`config.mk`:
```
export PLATFORM = asap7
export DESIGN_NAME = bram_byte_access_unit_flat
export DESIGN_NICKNAME = d
export VERILOG_FILES = /design/src/rtl/bram_byte_access_unit_if.sv /design/src/rtl/bram_byte_access_unit.sv /design/src/flat_wrapper.sv
export SDC_FILE = /design/constraint.sdc
export NUM_CORES = 1
export LEC_CHECK = 0
export ABC_CLOCK_PERIOD_IN_PS = 610
export CAP_MARGIN = 20
export CORE_MARGIN = 1
export CORE_UTILIZATION = 61
export CORNER = WC
export CTS_CLUSTER_SIZE = 40
export DETAILED_ROUTE_END_ITERATION = 10
export DONT_BUFFER_PORTS = 1
export PLACE_DENSITY_LB_ADDON = 0.05
export SLEW_MARGIN = 40
export SYNTH_ARGS = -nofsm -noshare
export SYNTH_HDL_FRONTEND = slang
export SYNTH_SLANG_ARGS = --single-unit
```
`constraint.sdc`:
```
# times in ps, capacitances in fF
create_clock -name clock -period 610 [get_ports clock]
set_clock_uncertainty 20 [all_clocks]
set_input_delay 61 -clock clock [delete_from_list [all_inputs] [get_ports clock]]
set_output_delay 61 -clock clock [all_outputs]
set_load 1 [all_outputs]
```
`src/rtl/bram_byte_access_unit_if.sv`:
```
// Core-side request/response channel of the BRAM byte access unit.
// The core drives the master side and the access unit is the slave.
interface bram_byte_access_unit_if #(
  parameter int unsigned DATA_WIDTH = 32,
  parameter int unsigned ADDR_WIDTH = 8
);
  localparam int unsigned BYTE_ADDR_WIDTH = ADDR_WIDTH + 2;

  logic                       req_valid;
  logic                       req_ready;
  logic                       req_write;
  logic [1:0]                 req_size;
  logic                       req_unsigned;
  logic [BYTE_ADDR_WIDTH-1:0] req_addr;
  logic [DATA_WIDTH-1:0]      req_wdata;
  logic                       resp_valid;
  logic                       resp_error;
  logic [DATA_WIDTH-1:0]      resp_rdata;

  modport master (
    output req_valid, req_write, req_size, req_unsigned, req_addr, req_wdata,
    input  req_ready, resp_valid, resp_error, resp_rdata
  );

  modport slave (
    input  req_valid, req_write, req_size, req_unsigned, req_addr, req_wdata,
    output req_ready, resp_valid, resp_error, resp_rdata
  );
endinterface

```
`src/rtl/bram_byte_access_unit.sv`:
```
// Byte/half/word load-store adapter in front of one word-wide BRAM port.
// Sub-word stores are done as read-modify-write since the BRAM has no byte enables.
module bram_byte_access_unit #(
  parameter int unsigned DATA_WIDTH = 32,
  parameter int unsigned ADDR_WIDTH = 8
) (
  input  logic                   clock,
  input  logic                   reset,
  bram_byte_access_unit_if.slave core,
  output logic                   mem_readEnable,
  output logic                   mem_writeEnable,
  output logic [ADDR_WIDTH-1:0]  mem_address,
  output logic [DATA_WIDTH-1:0]  mem_writeData,
  input  logic [DATA_WIDTH-1:0]  mem_readData
);
  localparam int unsigned BYTE_ADDR_WIDTH = ADDR_WIDTH + 2;
  localparam logic [1:0]  SIZE_BYTE       = 2'd0;
  localparam logic [1:0]  SIZE_HALF       = 2'd1;
  localparam logic [1:0]  SIZE_WORD       = 2'd2;

  typedef enum logic [1:0] {S_IDLE, S_LOAD, S_RMW, S_ACK} state_t;

  state_t                     r_state;
  state_t                     w_state_nxt;
  logic [BYTE_ADDR_WIDTH-1:0] r_addr;
  logic [1:0]                 r_size;
  logic                       r_unsigned;
  logic [DATA_WIDTH-1:0]      r_wdata;
  logic                       r_err;

  logic                       w_req_err;
  logic                       w_accept;
  logic [DATA_WIDTH-1:0]      w_shifted;
  logic [DATA_WIDTH-1:0]      w_load_data;
  logic [DATA_WIDTH-1:0]      w_merged;

  assign w_accept = core.req_valid & core.req_ready;

  // Misaligned half/word or the reserved size code
  always_comb begin
    w_req_err = 1'b1;
    case (core.req_size)
      SIZE_BYTE: w_req_err = 1'b0;
      SIZE_HALF: w_req_err = core.req_addr[0];
      SIZE_WORD: w_req_err = |core.req_addr[1:0];
      default:   w_req_err = 1'b1;
    endcase
  end

  // Load alignment and extension from the latched request
  always_comb begin
    w_shifted   = mem_readData;
    w_load_data = mem_readData;
    case (r_size)
      SIZE_BYTE: begin
        w_shifted   = mem_readData >> {r_addr[1:0], 3'b000};
        w_load_data = {{24{~r_unsigned & w_shifted[7]}}, w_shifted[7:0]};
      end
      SIZE_HALF: begin
        w_shifted   = mem_readData >> {r_addr[1], 4'b0000};
        w_load_data = {{16{~r_unsigned & w_shifted[15]}}, w_shifted[15:0]};
      end
      default: ;
    endcase
  end

  // Read-modify-write merge: only the target lane(s) take the store data
  always_comb begin
    w_merged = mem_readData;
    if (r_size == SIZE_BYTE) begin
      w_merged[{r_addr[1:0], 3'b000} +: 8] = r_wdata[7:0];
    end else begin
      w_merged[{r_addr[1], 4'b0000} +: 16] = r_wdata[15:0];
    end
  end

  always_ff @(posedge clock) begin
    if (reset) begin
      r_state <= S_IDLE;
    end else begin
      r_state <= w_state_nxt;
    end
  end

  always_comb begin
    w_state_nxt = r_state;
    case (r_state)
      S_IDLE: begin
        if (w_accept) begin
          if (w_req_err) begin
            w_state_nxt = S_ACK;
          end else if (!core.req_write) begin
            w_state_nxt = S_LOAD;
          end else if (core.req_size == SIZE_WORD) begin
            w_state_nxt = S_ACK;
          end else begin
            w_state_nxt = S_RMW;
          end
        end
      end
      S_LOAD:  w_state_nxt = S_IDLE;
      S_RMW:   w_state_nxt = S_ACK;
      S_ACK:   w_state_nxt = S_IDLE;
      default: w_state_nxt = S_IDLE;
    endcase
  end

  // Reset gates every strobe so an abandoned RMW never writes
  always_comb begin
    core.req_ready  = 1'b0;
    core.resp_valid = 1'b0;
    core.resp_error = 1'b0;
    core.resp_rdata = '0;
    mem_readEnable  = 1'b0;
    mem_writeEnable = 1'b0;
    mem_address     = r_addr[BYTE_ADDR_WIDTH-1:2];
    mem_writeData   = r_wdata;
    if (!reset) begin
      case (r_state)
        S_IDLE: begin
          core.req_ready = 1'b1;
          mem_address    = core.req_addr[BYTE_ADDR_WIDTH-1:2];
          mem_writeData  = core.req_wdata;
          if (core.req_valid && !w_req_err) begin
            if (core.req_write && core.req_size == SIZE_WORD) begin
              mem_writeEnable = 1'b1;
            end else begin
              mem_readEnable = 1'b1;
            end
          end
        end
        S_LOAD: begin
          core.resp_valid = 1'b1;
          core.resp_rdata = w_load_data;
        end
        S_RMW: begin
          mem_writeEnable = 1'b1;
          mem_writeData   = w_merged;
        end
        S_ACK: begin
          core.resp_valid = 1'b1;
          core.resp_error = r_err;
        end
        default: ;
      endcase
    end
  end

  // Request latch, captured on the accept edge
  always_ff @(posedge clock) begin
    if (reset) begin
      r_addr     <= '0;
      r_size     <= '0;
      r_unsigned <= 1'b0;
      r_wdata    <= '0;
      r_err      <= 1'b0;
    end else if (w_accept) begin
      r_addr     <= core.req_addr;
      r_size     <= core.req_size;
      r_unsigned <= core.req_unsigned;
      r_wdata    <= core.req_wdata;
      r_err      <= w_req_err;
    end
  end
endmodule

```
`src/flat_wrapper.sv`:
```
// flat-port wrapper written by rule: the top's interface ports become plain ports
module bram_byte_access_unit_flat 
#(
  parameter int unsigned DATA_WIDTH = 32,
  parameter int unsigned ADDR_WIDTH = 8
)
  (clock, reset, mem_readEnable, mem_writeEnable, mem_address, mem_writeData, mem_readData, core_req_valid, core_req_write, core_req_size, core_req_unsigned, core_req_addr, core_req_wdata, core_req_ready, core_resp_valid, core_resp_error, core_resp_rdata);
  bram_byte_access_unit_if #(.DATA_WIDTH(DATA_WIDTH), .ADDR_WIDTH(ADDR_WIDTH)) core_i ();
  input  logic clock;
  input  logic reset;
  output logic mem_readEnable;
  output logic mem_writeEnable;
  output logic [ADDR_WIDTH-1:0] mem_address;
  output logic [DATA_WIDTH-1:0] mem_writeData;
  input  logic [DATA_WIDTH-1:0] mem_readData;
  input wire logic [$bits(core_i.req_valid)-1:0] core_req_valid;
  input wire logic [$bits(core_i.req_write)-1:0] core_req_write;
  input wire logic [$bits(core_i.req_size)-1:0] core_req_size;
  input wire logic [$bits(core_i.req_unsigned)-1:0] core_req_unsigned;
  input wire logic [$bits(core_i.req_addr)-1:0] core_req_addr;
  input wire logic [$bits(core_i.req_wdata)-1:0] core_req_wdata;
  output wire logic [$bits(core_i.req_ready)-1:0] core_req_ready;
  output wire logic [$bits(core_i.resp_valid)-1:0] core_resp_valid;
  output wire logic [$bits(core_i.resp_error)-1:0] core_resp_error;
  output wire logic [$bits(core_i.resp_rdata)-1:0] core_resp_rdata;
  assign core_i.req_valid = core_req_valid;
  assign core_i.req_write = core_req_write;
  assign core_i.req_size = core_req_size;
  assign core_i.req_unsigned = core_req_unsigned;
  assign core_i.req_addr = core_req_addr;
  assign core_i.req_wdata = core_req_wdata;
  assign core_req_ready = core_i.req_ready;
  assign core_resp_valid = core_i.resp_valid;
  assign core_resp_error = core_i.resp_error;
  assign core_resp_rdata = core_i.resp_rdata;
  bram_byte_access_unit #(.DATA_WIDTH(DATA_WIDTH), .ADDR_WIDTH(ADDR_WIDTH)) u_core (.clock(clock), .reset(reset), .core(core_i), .mem_readEnable(mem_readEnable), .mem_writeEnable(mem_writeEnable), .mem_address(mem_address), .mem_writeData(mem_writeData), .mem_readData(mem_readData));
endmodule
```
* Yosys cells after proc, flatten, opt, wreduce, memory -nomap -nowiden *
Cells that the tools add are included.

operators by class
  add/subtract/negate cells = 2
  multiply operators = 0
  div/mod/pow operators = 0
  order comparisons = 0
  eq/ne operators = 7
  shift-type cells = 6
  mux-type cells = 30
  bitwise gates (word level) = 4
  reduce and logical (&&, ||, !) cells = 8

operators by type and width
  cell                                                    count
  2-to-1 mux 32 bit                                       4
  one-hot mux 32 bit (2 select lines)                     2
  bitwise mux 32 bit                                      2
  variable shift 16 x 7 -> 32 bit (first input constant)  1
  variable shift 8 x 7 -> 32 bit (first input constant)   1
  indexed part select 16 x 7 -> 32 bit                    1
  indexed part select 8 x 7 -> 32 bit                     1
  >> shifter 32 x 5 -> 16 bit                             1
  >> shifter 32 x 5 -> 8 bit                              1
  2-to-1 mux 8 bit                                        2
  2-to-1 mux 1 bit                                        14
  negation 5 -> 7 bit                                     2
  == test 2 x 1 -> 1 bit (second input constant)          3
  == test 2 bit (second input constant)                   3
  logical NOT 2 bit                                       3
  2-to-1 mux 2 bit                                        3
  one-hot mux 2 bit (3 select lines)                      1
  OR reduction 2 bit                                      2
  AND 1 bit                                               3
  one-hot mux 1 bit (3 select lines)                      1
  logical AND 1 bit                                       2
  inequality test 2 x 1 -> 1 bit (second input constant)  1
  one-hot mux 1 bit (2 select lines)                      1
  logical NOT 1 bit                                       1
  inverter 1 bit                                          1

word-level totals
  register bits after elaboration = 48
  bits in latches = 0
  RAM bits = 0
  bits in read-only memories = 0
  bits of input ports = 81
  output and inout port bits = 77
  word-level logic and storage cells = 63
  memories kept = 0

* Longest topological paths before layout *
Gate-level depths: netlist of run 1.

  word-level depth = 7
  mapped depth = 8

* Worst setup path after synthesis of run 1 *
Ideal clock, no wire load.

  path kind = register -> output
  start point = register u_core.r_addr[1]
  end point = output core_resp_rdata[25]
  data arrival time = 365.6 ps
  data required time = 529.0 ps
  path slack = 163.4 ps
  stages on the path, launching flop included = 9
  buffers on the path = 4
  cell sequence = DFFHQNx1 > BUFx6f > AND2x2 > AO21x1 > AO32x1 > BUFx6f > BUFx12f > OA211x2 > BUFx6f

on the way
  longest elaborated chain between the ends = 5
  elaborated cells between the ends (all ways) = 7

ends and longest elaborated chain
  element                                                                    line                                                      source
  start, declared                                                            bram_byte_access_unit.sv:25                               logic [BYTE_ADDR_WIDTH-1:0] r_addr;
  start signal, assigned                                                     bram_byte_access_unit.sv:158                              r_addr <= core.req_addr;
  >> shifter 32 x 5 -> 16 bit or >> shifter 32 x 5 -> 8 bit (tied branches)  bram_byte_access_unit.sv:60, bram_byte_access_unit.sv:56
  AND 1 bit, on equally long branches                                        bram_byte_access_unit.sv:61, bram_byte_access_unit.sv:57
  one-hot mux 32 bit (2 select lines) (*)                                    bram_byte_access_unit.sv:54                               case (r_size)
  2-to-1 mux 32 bit (*)                                                      bram_byte_access_unit.sv:119                              case (r_state)
  2-to-1 mux 32 bit (*)                                                      bram_byte_access_unit.sv:118                              if (!reset) begin
  end, declared                                                              flat_wrapper.sv:25                                        output wire logic [$bits(core_i.resp_rdata)-1:0] core_resp_rdata;

Mark *: on every way between the ends. The rest lies on a longest branch, timed or not.

* Worst setup path in the final report of run 1 *
  start point = register u_core.r_size[0]
  end point = output mem_writeData[3]

on the way
  longest elaborated chain between the ends = 4

ends and longest elaborated chain
  element                              line                          source
  start, declared                      bram_byte_access_unit.sv:26   logic [1:0] r_size;
  start signal, assigned               bram_byte_access_unit.sv:159  r_size <= core.req_size;
  logical NOT 2 bit                    bram_byte_access_unit.sv:70   if (r_size == SIZE_BYTE) begin
  2-to-1 mux 32 bit                    bram_byte_access_unit.sv:70
  one-hot mux 32 bit (2 select lines)  bram_byte_access_unit.sv:119
  2-to-1 mux 32 bit                    bram_byte_access_unit.sv:118
  end, declared                        flat_wrapper.sv:14            output logic [DATA_WIDTH-1:0] mem_writeData;

No other way between the ends.

==> flow_summary.json, run 1 <==
{
  "timing.slew.headroom": 0.449,
  "post_synth_inst_count": 666,
  "worstHoldStart": "core_req_addr[0]",
  "place.detailed.hpwl_um": 1490,
  "cell_row_count": 40,
  "chipHeight_um": 12.9,
  "cellLeakagePower_nw": 900,
  "areaGrowthSynthToFinish_pct": 1.45,
  "floorplan_die_width_um": 12.9,
  "status": "finished clean",
  "clock_tree.buffer_depth": 2,
  "ys_types": 30,
  "nets": 736,
  "final-hold-violation-count": 0,
  "final_max_slew_viol_count": 0,
  "synth_warnings": 1,
  "syn_area_per_cell_um2": 0.109,
  "clock_tree.root_cell": "BUFx4_ASAP7_75t_R",
  "holdCritPathClass": "input port to register",
  "largest_net_degree_at_the_start_of_global_routing": 44,
  "critPathLaunchType": "register",
  "cp_max_fo": 25,
  "grt_first_pass_wirelength_um": 2970,
  "cts.clk_slew.worst_paths_ps": 43,
  "layout-drive-gt1-share": 0.424,
  "synthArstFlopShare": 0,
  "wl_final_um": 2020,
  "numCtsBuffers": 5,
  "period_minus_slack_ps": 593,
  "clock_tree_from_tritoncts": "done",
  "worst-setup-path-type": "register to output pin",
  "clock_sink_count": 48,
  "tightestPinTransition_ps": 176,
  "core_area_um2": 117,
  "detailroute.via_count": 6490,
  "whs_path_depth": 3,
  "maxCapViolCount": 0,
  "placed_cells": 655,
  "r2r.worst_path.cells": 6,
  "fmax_ghz": 1.69,
  "cpLargestDelayFamily": "compound AO/OA/AOI/OAI gates",
  "drt_iter0_markers": 247,
  "route.detailed.wl_per_inst_um": 2.74,
  "total_track_usage": 0.140,
  "holdPathEnd": "u_core.r_err$_SDFFE_PP0P_",
  "crit_path_cell_trace": "AND2x2 -> AO21x1 -> OA21x2 -> OA211x2",
  "synth_fp_nets": 747,
  "fillCellCount": 668,
  "synth_seq_area_share": 0.193,
  "grt_pass1_vias": 5683,
  "gpl.final_weighted_congestion": 0.640,
  "timing.critical_path.slowest_cell_delay_ps": 140,
  "drt_pre_antenna_iters": 4,
  "r2r-start": "u_core.r_state[0]$_SDFFE_PP0P_",
  "critPathRequiredTime_ps": 529,
  "report.final.setup_viol": 0,
  "post_layout_nonfiller_instances": 736,
  "timing.critical_path.buf_inv": 0,
  "htree_num_levels": 2,
  "worst_hold_slack_ps": 4.12,
  "port_buffers": 0,
  "post-layout-total-power_mw": 0.255,
  "layout.cells.most_common": "AO21x1_ASAP7_75t_R",
  "fin_area_um2": 73.5,
  "clk-insertion-delay-late_ps": 84,
  "route.antenna.remaining_nets": 0,
  "drc_errors": 0,
  "worst_path_max_delay_cell": "DFFHQNx1_ASAP7_75t_R",
  "setup_total_negative_slack_ps": 0,
  "fin_crit_sh": 0.972,
  "mostFrequentLayoutCells": "AO21x1_ASAP7_75t_R (87), BUFx2_ASAP7_75t_R (86), OA211x2_ASAP7_75t_R (62)",
  "placed_cell_area_um2": 67.1,
  "num_io_pins": 158,
  "timing.critical_path.to_type": "output pin",
  "worstReg2RegEnd": "u_core.r_wdata[6]$_SDFFE_PP0P_",
  "global_route.overflow_total": 0,
  "antenna_cells_inserted": 0,
  "floorplan.initialDensity": 0.618,
  "vdd.ir_drop.worst_v": 0.00181,
  "drt_via_density": 8.82,
  "power.density_nw_per_um2": 3470,
  "die_area_um2": 166,
  "synth_seq_cells": 48,
  "critPathArrivalTime_ps": 512,
  "yosys_most_used_dff": "DFFHQNx1_ASAP7_75t_R",
  "synth.cell_area_um2": 72.4,
  "regToRegSetupSlack_ps": 106,
  "grt_setup_unrepaired": "no"
}
-- worst max path at each step --
stage,from,end,slack [ps],depth (start not counted)
after detailed placement,u_core.r_addr[0]$_SDFFE_PP0P_,core_resp_rdata[7],87,4
after global routing,u_core.r_size[0]$_SDFFE_PP0P_,mem_writeData[16],5,4
after floorplan,u_core.r_addr[1]$_SDFFE_PP0P_,core_resp_rdata[25],163,8
after global placement,u_core.r_addr[1]$_SDFFE_PP0P_,core_resp_rdata[14],95,5
after CTS,u_core.r_state[0]$_SDFFE_PP0P_,core_resp_rdata[15],10,4
final,u_core.r_size[0]$_SDFFE_PP0P_,mem_writeData[3],17,4
-- layer usage --
metal / routed length [um] / global-route usage / vias up
M3: 907 / 0.274 / 601
M7: 0 / 0 / -
M4: 319 / 0.0589 / 118
M5: 141 / 0.0534 / 0
M6: 0 / 0 / 0
M2: 649 / 0.298 / 3399
M1: - / - / 2372
-- cell usage after synthesis (4+ instances only) --
master	instances	area share
AO22x1_ASAP7_75t_R	18	0.033
BUFx3_ASAP7_75t_R	16	0.019
NAND2x1_ASAP7_75t_R	24	0.029
AOI21x1_ASAP7_75t_R	9	0.014
OAI21x1_ASAP7_75t_R	11	0.018
BUFx2_ASAP7_75t_R	83	0.084
INVx1_ASAP7_75t_R	52	0.031
OR2x2_ASAP7_75t_R	17	0.021
OA21x2_ASAP7_75t_R	42	0.059
AOI22x1_ASAP7_75t_R	5	0.010
AO21x1_ASAP7_75t_R	87	0.11
OA211x2_ASAP7_75t_R	62	0.10
OAI22x1_ASAP7_75t_R	8	0.016
OR3x1_ASAP7_75t_R	19	0.023
OA22x2_ASAP7_75t_R	4	0.0081
AND3x1_ASAP7_75t_R	53	0.064
AO32x1_ASAP7_75t_R	25	0.040
BUFx6f_ASAP7_75t_R	12	0.024
NOR2x1_ASAP7_75t_R	6	0.0072
AND4x1_ASAP7_75t_R	6	0.0085
DFFHQNx1_ASAP7_75t_R	48	0.19
AO221x1_ASAP7_75t_R	12	0.024
AND2x2_ASAP7_75t_R	34	0.041
OR4x1_ASAP7_75t_R	4	0.0056
-- power breakdown --
group          switching (mW)  internal [mW]  leakage, nW  total, mW
Sequential            0.00705         0.0834          133     0.0906
Combinational          0.0605         0.0594          752      0.121
Clock                  0.0249         0.0188         14.5     0.0437
-- cells by family after synthesis --
kind of cell | synth area share
AOI/OAI and AO/OA | 0.444
and+or+nand+nor | 0.199
buffers and inverters | 0.164
DFF | 0.193
-- metrics by stage --
stage          worst slack (ps)  utilization
4_1_cts                    10.2        0.620
6_report                   17.0        0.627
5_1_grt                    5.27        0.627
3_5_place_dp               87.2        0.572
2_1_floorplan               163            -
3_3_place_gp               95.1        0.568
-- cell type report --
type,instances,area (um^2),area share
Clock buffer,7,0.787,0.0107
Clock inverter,1,0.0729,0.000992
Inverter,54,2.46,0.0335
Multi-Input combinational cell,452,46.6,0.634
Sequential cell,48,14.1,0.192
Tap cell,80,2.33,0.0318
Timing Repair Buffer,94,7.16,0.0974
-- registers in the layout, indices dropped and copies added (netlist names) --
| name | count |
|---|---|
| u_core.r_size | 2 |
| u_core.r_err | 1 |
| u_core.r_addr | 10 |
| u_core.r_state | 2 |
| u_core.r_unsigned | 1 |
| u_core.r_wdata | 32 |
-- worst reg2reg max path, delay by kind of cell, from the launching register on --
kind / cells / stage delay (ps)
and+or+nand+nor: 2 / 150
DFF: 1 / 139
AOI/OAI and AO/OA: 1 / 27
buffers and inverters: 3 / 152
-- timing repair --
| action | in CTS | in global routing |
|---|---|---|
| hold buffers | 63 | 7 |
| endpoints found under the setup margin | 25 | 2 |
| hold endpoints to repair | 35 | 7 |
| setup buffers | 1 | 0 |
| resized for setup | 2 | 2 |
Note: power is estimated with default switching activity, not from simulation.
==> run 2: changes to the inputs <==
REMOVE_ABC_BUFFERS = 1   (was default)
==> run 2 against run 1 <==
  * Cell count up 0.41%
  * Combinational power about the same
  * Die area unchanged
  * Total power up 1.5%
  * Final area up 0.40%
  * Worst hold slack better by 1.3 ps
==> flow_summary.json, run 2 (same netlist as run 1, synthesis figures left out) <==
{
  "largest_net_degree_at_the_start_of_global_routing": 44,
  "cell_row_count": 40,
  "fmax_ghz": 1.67,
  "setup_total_negative_slack_ps": 0,
  "worst-setup-path-type": "register to output pin",
  "power.density_nw_per_um2": 3510,
  "drc_errors": 0,
  "vdd.ir_drop.worst_v": 0.00160,
  "areaGrowthSynthToFinish_pct": 1.85,
  "nets": 739,
  "total_track_usage": 0.150,
  "antenna_cells_inserted": 0,
  "placed_cells": 659,
  "r2r-start": "u_core.r_state[1]$_SDFFE_PP0P_",
  "place.detailed.hpwl_um": 1520,
  "floorplan_die_width_um": 12.9,
  "htree_num_levels": 2,
  "critPathRequiredTime_ps": 529,
  "layout.cells.most_common": "AO21x1_ASAP7_75t_R",
  "grt_pass1_vias": 6010,
  "critPathLaunchType": "register",
  "largestRegisters": "u_core.r_wdata x32, u_core.r_addr x10",
  "cp_max_fo": 13,
  "report.final.setup_viol": 0,
  "period_minus_slack_ps": 597,
  "worstReg2RegEnd": "u_core.r_state[1]$_SDFFE_PP0P_",
  "grt_setup_unrepaired": "no",
  "chipHeight_um": 12.9,
  "post_route_worst_setup_slack_ps": 12.7,
  "grt_first_pass_wirelength_um": 3150,
  "cellLeakagePower_nw": 904,
  "numCtsBuffers": 5,
  "num_io_pins": 158,
  "clock_tree.root_cell": "BUFx4_ASAP7_75t_R",
  "fin_crit_sh": 0.979,
  "setup.worst_path.start": "u_core.r_state[1]$_SDFFE_PP0P_",
  "cts.clk_slew.worst_paths_ps": 42,
  "r2r.worst_path.cells": 5,
  "drt_iter0_markers": 179,
  "drt_pre_antenna_iters": 4,
  "floorplan.initialDensity": 0.618,
  "gpl.final_weighted_congestion": 0.594,
  "route.antenna.remaining_nets": 0,
  "layout-drive-gt1-share": 0.426,
  "placed_cell_area_um2": 67.4,
  "clock_tree.buffer_depth": 2,
  "timing.critical_path.to_type": "output pin",
  "critPathArrivalTime_ps": 516,
  "maxCapViolCount": 0,
  "final_max_slew_viol_count": 0,
  "route.detailed.wl_per_inst_um": 2.89,
  "status": "finished clean",
  "wl_final_um": 2140,
  "clk-insertion-delay-late_ps": 87,
  "final-hold-violation-count": 0,
  "fin_area_um2": 73.8,
  "max_ffs_per_register": 32,
  "post-place-ws_ps": 85.3,
  "clock_tree_from_tritoncts": "done",
  "register_ranked_first_by_flip_flop_count": "u_core.r_wdata",
  "holdCritPathClass": "input port to register",
  "critical_path.endpoint": "mem_writeData[0]",
  "fillCellCount": 703,
  "timing.slew.headroom": 0.445,
  "post_layout_nonfiller_instances": 739,
  "port_buffers": 0,
  "mostFrequentLayoutCells": "AO21x1_ASAP7_75t_R (87), BUFx2_ASAP7_75t_R (86), OA211x2_ASAP7_75t_R (62)",
  "regToRegSetupSlack_ps": 136,
  "clock_sink_count": 48,
  "drt_via_density": 8.95,
  "global_route.overflow_total": 0,
  "core_area_um2": 117,
  "post-layout-total-power_mw": 0.259,
  "die_area_um2": 166,
  "detailroute.via_count": 6617,
  "tightestPinTransition_ps": 178
}
run 2: cell types whose count changed in the layout (fill, tap and decap cells not counted):
cell                  change
BUFx3_ASAP7_75t_R         +3
INVx2_ASAP7_75t_R         -2
INVx3_ASAP7_75t_R         +2
AO32x1_ASAP7_75t_R        +1
BUFx6f_ASAP7_75t_R        -1
DFFHQNx1_ASAP7_75t_R      -1
DFFHQNx2_ASAP7_75t_R      +1
INVx1_ASAP7_75t_R         +1
INVx4_ASAP7_75t_R         -1
NAND2x1_ASAP7_75t_R       -1
NAND2x2_ASAP7_75t_R       +1
run 2: worst max-delay path, cell delays in order, from the launching register on:
cell	delay, ps
DFFHQNx2_ASAP7_75t_R	130
INVx1_ASAP7_75t_R	57
AND3x1_ASAP7_75t_R	106
BUFx6f_ASAP7_75t_R	60
AND3x1_ASAP7_75t_R	41
OR3x1_ASAP7_75t_R	30
run 2: cell type report:
class                      instances  area, um^2  area share
inverter                          54        2.45      0.0332
clock buffer                       7       0.787      0.0107
clock inverter                     1      0.0729    0.000988
tap                               80        2.33      0.0316
sequential                        48        14.1       0.191
timing repair buffer              96        7.28      0.0986
multi-input combinational        453        46.8       0.634
run 2: worst min-delay path by stage:
stage | endpoint | depth (start not counted) | start | slack, ps
after floorplan | u_core.r_addr[2]$_SDFFE_PP0P_ | 1 | core_req_addr[2] | 54
final | u_core.r_addr[9]$_SDFFE_PP0P_ | 3 | core_req_addr[9] | 5
after global routing | u_core.r_addr[9]$_SDFFE_PP0P_ | 3 | core_req_addr[9] | 0.2
after CTS | u_core.r_addr[9]$_SDFFE_PP0P_ | 3 | core_req_addr[9] | 4
after global placement | u_core.r_addr[4]$_SDFFE_PP0P_ | 1 | core_req_addr[4] | 54
after detailed placement | u_core.r_addr[8]$_SDFFE_PP0P_ | 1 | core_req_addr[8] | 54
run 2: stage by stage:
stage,hold WS [ps],util
after global routing,0.164,0.629
after global placement,53.8,0.574
after CTS,3.94,0.627
after detailed placement,54.1,0.575
after floorplan,53.7,-
final,5.44,0.629
run 2: routing by layer:
metal,vias up,wire [um],GRT usage
M1,2382,-,-
M2,3405,640,0.303
M3,712,984,0.301
M4,116,397,0.0825
M5,2,115,0.0475
M6,0,0,0
M7,-,0,0
run 2: what timing repair did:
item | 4_1_cts | 5_1_grt
gates cloned | 0 | 1
hold endpoints to repair | 35 | 0
endpoints found under the setup margin | 17 | 25
setup buffers | 0 | 0
hold buffers | 71 | 0
resized for setup | 1 | 6
run 2: where the power goes:
group          leakage, nW  total, mW  switching, mW  internal, mW
Combinational          755      0.124         0.0628        0.0604
Sequential             134     0.0906        0.00704        0.0835
Clock                 14.5     0.0443         0.0254        0.0188
Total                  904      0.259         0.0953         0.163
